$ cat src/rtl/arf038b064e1r1w0cbbehraa4acw_swt_obs_sched.sv
// Scan Write-Thru observation scheduler: round-robin shares one XOR-compaction
// and rotate-XOR signature stage among memory-port requesters, with a valid/ready readout.
//
// state | meaning
// IDLE  | waiting for start; signature and remaining held
// RUN   | arbitrating port requests and folding captures into the signature
// DRAIN | signature final, presented on sig_out/sig_vld until sig_rdy
module arf038b064e1r1w0cbbehraa4acw_swt_obs_sched #(
  parameter int NUM_PORTS    = 2,
  parameter int OBS_PIN_NUM  = 16,
  parameter int OBS_XOR_SIZE = 3,
  parameter int OBS_FLOP_NUM = (OBS_PIN_NUM + OBS_XOR_SIZE - 1) / OBS_XOR_SIZE,
  parameter int CNT_W        = 8
) (
  input  logic                             clock,
  input  logic                             reset,
  input  logic                             start,
  input  logic [CNT_W-1:0]                 num_captures,
  input  logic [NUM_PORTS-1:0]             req_vld,
  input  logic [NUM_PORTS*OBS_PIN_NUM-1:0] req_in,
  output logic [NUM_PORTS-1:0]             req_gnt,
  output logic                             busy,
  output logic [CNT_W-1:0]                 remaining,
  output logic [OBS_FLOP_NUM-1:0]          sig_out,
  output logic                             sig_vld,
  input  logic                             sig_rdy,
  output logic                             done
);

  localparam int PTR_W = (NUM_PORTS > 1) ? $clog2(NUM_PORTS) : 1;

  typedef enum logic [1:0] {
    S_IDLE,
    S_RUN,
    S_DRAIN
  } state_t;

  state_t                  state_q, state_d;
  logic [OBS_FLOP_NUM-1:0] sig_q, sig_d, sig_rot, obs;
  logic [CNT_W-1:0]        rem_q, rem_d;
  logic [PTR_W-1:0]        ptr_q, ptr_d, gnt_idx, ptr_after;
  logic                    gnt_any;
  logic [OBS_PIN_NUM-1:0]  slice;
  logic [PTR_W:0]          scan;

  // Search from ptr_q upward with wrap; ptr_q and k are both below NUM_PORTS,
  // so a single conditional subtract is enough to wrap.
  always_comb begin
    gnt_any = 1'b0;
    gnt_idx = '0;
    scan    = '0;
    for (int k = 0; k < NUM_PORTS; k++) begin
      scan = {1'b0, ptr_q} + (PTR_W+1)'(k);
      if (scan >= (PTR_W+1)'(NUM_PORTS)) scan = scan - (PTR_W+1)'(NUM_PORTS);
      if (!gnt_any && req_vld[scan[PTR_W-1:0]]) begin
        gnt_any = 1'b1;
        gnt_idx = scan[PTR_W-1:0];
      end
    end
  end

  always_comb begin
    slice = '0;
    for (int p = 0; p < NUM_PORTS; p++) begin
      if (gnt_idx == PTR_W'(p)) slice = req_in[p*OBS_PIN_NUM +: OBS_PIN_NUM];
    end
  end

  // The last group may be short when OBS_PIN_NUM is not a multiple of the group size.
  always_comb begin
    obs = '0;
    for (int i = 0; i < OBS_FLOP_NUM; i++) begin
      for (int b = 0; b < OBS_XOR_SIZE; b++) begin
        if (i*OBS_XOR_SIZE + b < OBS_PIN_NUM) obs[i] = obs[i] ^ slice[i*OBS_XOR_SIZE + b];
      end
    end
  end

  generate
    if (OBS_FLOP_NUM == 1) begin : g_rot1
      assign sig_rot = sig_q;
    end else begin : g_rotn
      assign sig_rot = {sig_q[OBS_FLOP_NUM-2:0], sig_q[OBS_FLOP_NUM-1]};
    end
  endgenerate

  assign ptr_after = (gnt_idx == PTR_W'(NUM_PORTS-1)) ? '0 : gnt_idx + PTR_W'(1);

  always_comb begin
    state_d = state_q;
    sig_d   = sig_q;
    rem_d   = rem_q;
    ptr_d   = ptr_q;
    req_gnt = '0;
    busy    = 1'b0;
    sig_vld = 1'b0;
    done    = 1'b0;
    case (state_q)
      S_IDLE: begin
        if (start) begin
          sig_d   = '0;
          rem_d   = num_captures;
          state_d = (num_captures != '0) ? S_RUN : S_DRAIN;
        end
      end
      S_RUN: begin
        busy = 1'b1;
        if (gnt_any) begin
          req_gnt[gnt_idx] = 1'b1;
          sig_d = sig_rot ^ obs;
          rem_d = rem_q - CNT_W'(1);
          ptr_d = ptr_after;
          if (rem_q == CNT_W'(1)) state_d = S_DRAIN;
        end
      end
      S_DRAIN: begin
        busy    = 1'b1;
        sig_vld = 1'b1;
        if (sig_rdy) begin
          done    = 1'b1;
          state_d = S_IDLE;
        end
      end
      default: state_d = S_IDLE;
    endcase
  end

  always_ff @(posedge clock) begin
    if (reset) begin
      state_q <= S_IDLE;
      sig_q   <= '0;
      rem_q   <= '0;
      ptr_q   <= '0;
    end else begin
      state_q <= state_d;
      sig_q   <= sig_d;
      rem_q   <= rem_d;
      ptr_q   <= ptr_d;
    end
  end

  assign sig_out   = sig_q;
  assign remaining = rem_q;

endmodule

$ cat config.mk
export PLATFORM = asap7
export DESIGN_NAME = arf038b064e1r1w0cbbehraa4acw_swt_obs_sched
export DESIGN_NICKNAME = d
export VERILOG_FILES = /design/src/rtl/arf038b064e1r1w0cbbehraa4acw_swt_obs_sched.sv
export SDC_FILE = /design/constraint.sdc
export NUM_CORES = 1
export LEC_CHECK = 0
export BUFFER_PORTS_ARGS = -buffer_cell BUFx2_ASAP7_75t_R
export CORE_MARGIN = 1
export CORE_UTILIZATION = 40
export CORNER = BC
export CTS_CLUSTER_SIZE = 12
export DETAILED_ROUTE_END_ITERATION = 10
export GPL_TIMING_DRIVEN = 0
export HOLD_SLACK_MARGIN = 6.0
export PLACE_DENSITY_LB_ADDON = 0.3
export SLEW_MARGIN = 0
export SYNTH_ARGS = -nofsm -noshare
export SYNTH_HDL_FRONTEND = slang
export SYNTH_SLANG_ARGS = --single-unit
$ cat constraint.sdc
# times in ps, capacitances in fF
create_clock -name clock -period 290 [get_ports clock]
set_clock_uncertainty 5 [all_clocks]
set_input_delay 43.5 -clock clock [delete_from_list [all_inputs] [get_ports clock]]
set_output_delay 43.5 -clock clock [all_outputs]
set_load 1 [all_outputs]
# After elaboration in Yosys (flattened, before gate mapping)
# Index checks and enable logic that the tools add are counted.
# op_classes
addsub	5
mul	0
n_div	0
n_lt_le_gt_ge	6
n_eq_ne	7
shift	0
mux	32
n_bitwise	11
n_reduce_logical	10
# ops
cell	count
1-bit two-way mux	16
16-bit two-way mux	1
8-bit two-way mux	2
8-bit one-hot mux with 2 select lines	1
2-bit two-way mux	7
6-bit two-way mux	2
6-bit one-hot mux with 2 select lines	1
1-bit XOR	10
8-bit by 1-bit == test with 1-bit output (second input constant)	1
2-bit inequality test (second input constant)	4
8-bit nonzero test	1
8-bit by 1-bit subtractor with 8-bit output (second input constant)	1
1-bit by 2-bit less-than comparator with 1-bit output (second input constant)	3
2-bit one-hot mux with 3 select lines	1
6-bit XOR	1
4-bit AND reduction	1
3-bit AND reduction	1
1-bit by 1-bit adder with 2-bit output (second input constant)	1
2-bit by 1-bit == test with 1-bit output (second input constant)	1
2-bit == test (second input constant)	1
1-bit by 2-bit greater-or-equal comparator with 1-bit output (second input constant)	1
2-bit greater-or-equal comparator (second input constant)	1
1-bit logical AND	2
2-bit zero test	1
other kinds (8)	9
# word_totals
regBits	17
latch_bits	0
mem_bits_rw	0
rom_bits	0
inputBits	46
out_inout_bits	19
elab_cells	75
memories	0

# Logic depth before layout (Yosys ltp)
# Gate-level depths: netlist of the first run.
# logic_depth
ltp_word	14
depth_mapped	7
mapped_depth_nobuf	5

# Worst setup path after synthesis of the first run
# Ideal clock, no wire load.
# synth_path
kind	reg2reg
start	reg rem_q[0] (netlist: remaining[0])
end	reg rem_q[6] (netlist: remaining[6])
setup_time_ps	15.2
arrival_time_ps	158.0
required_time_ps	269.8
path_slack_ps	111.8
stages_incl_launch_ff	6
path_buffers	0
period_less_slack_ps	178.2
path_cell_list	DFFHQNx1 -> AND3x1 -> AND4x1 -> AND3x1 -> AO21x1 -> OA211x2
# synth_via
elab_chain_len	3
# synth_rtl
item	line_no	text
from (decl)	40	logic [CNT_W-1:0] rem_q, rem_d;
from (signal assigned)	137	rem_q <= rem_d;
8-bit by 1-bit subtractor with 8-bit output	111	rem_d = rem_q - CNT_W'(1);
8-bit two-way mux	108	if (gnt_any) begin
8-bit one-hot mux with 2 select lines	98	case (state_q)
# Every way passes these cells. The select of a mux whose other input is x is not followed.
# A chain may end at the register's enable or synchronous reset.

# Final worst setup path of the first run
# layout_path
start	reg state_q[0]
end	out req_gnt[1]
# layout_via
elab_chain_len	2
# layout_rtl
item	line_no	text
from (decl)	38	state_t state_q, state_d;
from (signal assigned)	135	state_q <= state_d;
2-bit by 1-bit == test with 1-bit output	98	
2-bit two-way mux	98	
to (decl)	21	output logic [NUM_PORTS-1:0] req_gnt,
# Every way passes these cells.

==> flow_summary.toml, run 1 <==
[sta]
worst_slew_pin_slew_ps = 49.3
slew_headroom = 0.846
slew_viol_final = 0
fmax_mhz = 4240
tns_ps = 0
final_hold_viol_count = 0
rsz0062_at_grt = "no"
setup_viol = 0
layout_min_cycle_time_ps = 236
period_share = 0.813

[logic_synthesis]
syn_avg_cell_area_sq_um = 0.118
ys_warn_count = 1
yosys_register_bits = 17
synth_cell_types = 28
ys_seq_area_frac = 0.233
synth_fp_nets = 226
postSynthCellCount = 180
netlist_area_sq_um = 21.3

[die]
fp-row-count = 26
design.core.area_sq_um = 50.8
die-height_um = 9.29
initial_core_util = 0.419
dieArea_sq_um = 86.3
die_x_um = 9.29
pin_count = 65

[finish]
nets = 294
antenna-diode-count = 0
finish.instance_area_sq_um = 27.7
drive_above_1_share = 0.534
fillers = 311
layout_common_cells = "69 x BUFx2, 22 x OA21x2, 20 x AND3x1, 19 x INVx1, 17 x DFFHQNx1"
final_common_cell = "BUFx2"
area_delta_synth_final_pct = 30.1

[clocking]
cts_buffer_depth = 2
cts_tree = "built"
path_clk_slew_ps = 22
cts_resized = 0
ctsHoldBuffers = 0
post-cts-setup-buffer-count = 0
cts_made_buffers = 3
cts_root_buffer = "BUFx2"
clock-sinks = 17
clk_latency_ps = 33
ctsHtreeMaxLevel = 1

[power]
powerDensity_nw_per_um2 = 11400
cellLeakagePower_nw = 17.2
peakVddDrop_mv = 2.35

[critical_path]
critPathKind = "reg2out"
start_kind = "register"
crit_required_ps = 242
worstPathArrival_ps = 187
rrSetupSlack_ps = 106
worstPathMaxFanout = 10
cp-end-kind = "output pin"

[placement]
hpwl_um = 404
portBuffers = 63
post_dp_cell_area_sq_um = 27.4
gp_congestion = 0.518

[detailed_routing]
wl_m4_um = 38
vias_per_cell = 6.43
vias = 1922
drt_iter0_markers = 37
drt_first_pass_iters = 3
drtAntennaViolNets = 0
wl_m2_um = 195
wl_per_cell_um = 1.66
wl_m3_um = 225
remaining_drc_errors = 0
drt-total-wl_um = 497

[global_routing]
grt_pass1_wl_um = 787
grt_max_degree = 11
grt_usage = 0.0697
grt_overflow_total = 0
grt_pass1_vias = 1883

[hold_path]
hp-class = "in2reg"

[run_status]
status = "completed"

[job]
drv_cap = 0
## cells in the mapped netlist
cell | number | area share
AND2x2 | 8 | 0.033
AND2x4 | 1 | 0.0069
AND3x1 | 20 | 0.082
AND4x1 | 3 | 0.014
AO21x1 | 12 | 0.049
AO221x1 | 1 | 0.0069
AO32x1 | 4 | 0.022
AO32x2 | 5 | 0.031
AOI211x1 | 1 | 0.0082
AOI21x1 | 4 | 0.022
BUFx12f | 1 | 0.012
BUFx2 | 2 | 0.0069
BUFx3 | 3 | 0.012
BUFx6f | 2 | 0.014
DFFHQNx1 | 17 | 0.23
INVx1 | 19 | 0.039
INVx2 | 2 | 0.0055
NAND2x1 | 5 | 0.021
NOR2x1 | 6 | 0.025
NOR2x2 | 1 | 0.0069
NOR3x1 | 6 | 0.045
OA211x2 | 5 | 0.027
OA21x2 | 22 | 0.11
OAI21x1 | 9 | 0.049
OR2x2 | 3 | 0.012
OR3x1 | 6 | 0.025
OR4x1 | 2 | 0.0096
XOR2x2 | 10 | 0.075
## worst max-delay path: stages, from the launching register on
cell      delay, ps
DFFHQNx1         41
BUFx6f           16
INVx1            14
NAND2x1          17
BUFx2            29
NOR2x1           16
BUFx2            18
## cell families (layout without fill, tap and decap cells)
family / count (synthesis) / in the layout / share of synthesized area
AOI/OAI and AO/OA: 63 / 63 / 0.321
and+or+nand+nor: 61 / 61 / 0.280
buffers and inverters: 29 / 96 / 0.0898
DFF: 17 / 17 / 0.233
xor gates and xnor gates: 10 / 10 / 0.0754
## flip-flops by register name, summed over array words and instances, names as in the netlist
| name | flops |
|---|---|
| sig_out | 6 |
| remaining | 8 |
| ptr_q | 1 |
| state_q | 2 |
## metal layers
metal / vias to the layer above / share of wire / global-route usage
M7: - / 0 / 0
M6: 0 / 0 / 0
M5: 0 / 0.076 / 0.0362
M4: 47 / 0.076 / 0.0197
M3: 114 / 0.45 / 0.133
M2: 986 / 0.39 / 0.152
M1: 775 / - / -
## final cells by class
class / count / area (sq um) / share of cell area
flip-flops and latches: 17 / 4.96 / 0.179
plain buffers: 8 / 0.962 / 0.0348
inverters: 21 / 0.948 / 0.0342
repair buffers: 63 / 4.59 / 0.166
clock buffers: 4 / 0.292 / 0.0105
well taps: 52 / 1.52 / 0.0548
multi-input cells: 134 / 14.4 / 0.521
## where the power goes
| group | total (mW) | internal [mW] | switching [mW] | leakage [nW] |
|---|---|---|---|---|
| combinational | 0.152 | 0.0850 | 0.0671 | 14.2 |
| sequential | 0.115 | 0.102 | 0.0131 | 2.77 |
| clock | 0.0471 | 0.0185 | 0.0287 | 0.174 |
| total | 0.314 | 0.205 | 0.109 | 17.2 |
## path summary, 6_finish.rpt
| path | start | endpoint | cells past startpoint |
|---|---|---|---|
| setup / recovery | state_q[0] | req_gnt[1] | 6 |
| hold / removal | reset | remaining[7] | 2 |
| setup reg to reg | remaining[0] | remaining[6] | 5 |
| hold reg to reg | ptr_q | ptr_q | 1 |
## metrics by stage
| stage | instances | setup WS (ps) | power, mW | hold slack (ps) | utilization |
|---|---|---|---|---|---|
| 2_1_floorplan | 180 | 112 | 0.234 | 39.9 | - |
| 3_3_place_gp | 295 | 94.2 | 0.270 | 41.8 | 0.539 |
| 3_5_place_dp | 295 | 94.3 | 0.270 | 42.1 | 0.539 |
| 6_report | 299 | 54.3 | 0.314 | 13.5 | 0.545 |
| 5_1_grt | 299 | 46.7 | 0.324 | 13.0 | 0.545 |
| 4_1_cts | 299 | 55.3 | 0.315 | 13.3 | 0.545 |
Note: power is estimated with default switching activity, not from simulation.
==> run 2, diff against run 1 <==
Clock period 290 ps to 225 ps, I/O delays scaled along.
==> run 2 against run 1 <==
  * Register-to-register slack got worse by 65 ps
  * First-iteration DRC count fell by 16%
  * Sequential power up 29%
  * Setup slack lost 42 ps
  * Worst hold slack better by 2.2 ps
  * Wire length down 0.20%
  * Sequential share of layout area shrank 0.085 points
  * Total power increased by 29%
  * Clock-buffer cell count stayed put
  * Clock power grew 28%
  * Final cell count grew 0.33%
  * Flip-flop and latch count did not move
  * Critical path type unchanged
  * Highest routed layer unchanged
==> flow_summary.toml, run 2 (synthesis results as in run 1) <==
[sta]
period_share = 0.947
rsz0062_at_grt = "no"
fmax_mhz = 4700
slew_viol_final = 0
layout_min_cycle_time_ps = 213
slew_headroom = 0.847
setup_viol = 0
final_hold_viol_count = 0
tns_ps = 0
worst_slew_pin_slew_ps = 48.9

[detailed_routing]
drtAntennaViolNets = 0
wl_m3_um = 225
vias_per_cell = 6.41
drt-total-wl_um = 496
drt_iter0_markers = 31
wl_per_cell_um = 1.65
wl_m4_um = 37
remaining_drc_errors = 0
drt_first_pass_iters = 3
wl_m2_um = 194
vias = 1924

[clocking]
post-cts-setup-buffer-count = 0
cts_root_buffer = "BUFx2"
cts_buffer_depth = 2
clock-sinks = 17
ctsHtreeMaxLevel = 1
cts_tree = "built"
clk_latency_ps = 33
cts_made_buffers = 3
path_clk_slew_ps = 22

[finish]
area_delta_synth_final_pct = 30.7
layout_common_cells = "69 x BUFx2, 22 x OA21x2, 20 x AND3x1, 18 x INVx1, 17 x DFFHQNx1"
nets = 295
final_util = 0.547
finish.instance_area_sq_um = 27.8
drive_above_1_share = 0.540
largest_reg_flops = 8
antenna-diode-count = 0
instances_no_fill = 300
final_common_cell = "BUFx2"

[critical_path]
start_kind = "register"
worstPathMaxFanout = 10
reg2regPathDepth = 5
crit_required_ps = 186
cp-end-kind = "output pin"
critPathKind = "reg2out"
worstPathArrival_ps = 174

[die]
dieArea_sq_um = 86.3
die_x_um = 9.29
initial_core_util = 0.419
fp-row-count = 26
pin_count = 65
design.core.area_sq_um = 50.8
die-height_um = 9.29

[power]
cellLeakagePower_nw = 17.3
powerDensity_nw_per_um2 = 14600
peakVddDrop_mv = 3.03

[placement]
hpwl_um = 404
post_dp_cell_area_sq_um = 27.4
gp_congestion = 0.518
portBuffers = 63
placed_cells = 295

[hold_path]
hp-class = "in2reg"
hold_path_depth = 3

[global_routing]
grt_max_degree = 11
grt_overflow_total = 0
grt_pass1_vias = 1895
grt_pass1_wl_um = 790
grt_usage = 0.0698

[job]
drv_cap = 0

[run_status]
status = "completed"
run 2: final timing paths:
path / from / end / slack (ps)
worst max-delay path: state_q[0] / req_gnt[0] / 12
worst min register to register: ptr_q / ptr_q / 43
worst max register to register: remaining[0] / remaining[6] / 41
worst min-delay path: reset / remaining[7] / 16
run 2: worst max-delay path, cell delays in order, from the launching register on:
cell and delay, ps:
DFFHQNx1 40, BUFx6f 18, INVx2 10, AND2x2 17, BUFx3 20, AND3x1 21, BUFx2 14
run 2: repair_timing:
action | in CTS | in global routing
hold buffers | 1 | 0
hold endpoints to repair | 3 | 0
setup endpoints to repair | 0 | 2
gates resized for setup | 0 | 3
run 2: report_power, final:
part / internal, mW / switching [mW] / total, mW / leakage (nW)
registers: 0.132 / 0.0168 / 0.148 / 2.77
logic: 0.111 / 0.0871 / 0.198 / 14.4
clock network: 0.0238 / 0.0366 / 0.0604 / 0.174
run 2: cell type report:
cell class | count | area (sq um)
tap | 52 | 1.52
timing repair buffer | 64 | 4.67
inverter | 21 | 0.962
buffer | 8 | 1.01
clock buffer | 4 | 0.292
fill | 312 | 23.0
multi-input combinational | 134 | 14.4
sequential | 17 | 4.96
run 2: routing by layer:
layer / GRT usage / share of wire / vias up
M3: 0.134 / 0.45 / 110
M1: - / - / 777
M4: 0.0197 / 0.075 / 47
M6: 0 / 0 / 0
M7: 0 / 0 / -
M5: 0.0362 / 0.077 / 0
M2: 0.150 / 0.39 / 990
run 2: metrics by stage:
| step | power [mW] | hold WS, ps | setup slack [ps] |
|---|---|---|---|
| after floorplan | 0.302 | 39.8 | 46.8 |
| after global placement | 0.348 | 41.4 | 38.7 |
| after CTS | 0.407 | 15.6 | 0.0728 |
| after detailed placement | 0.349 | 41.6 | 39.1 |
| after global routing | 0.419 | 15.6 | 5.85 |
| final | 0.406 | 15.7 | 12.0 |
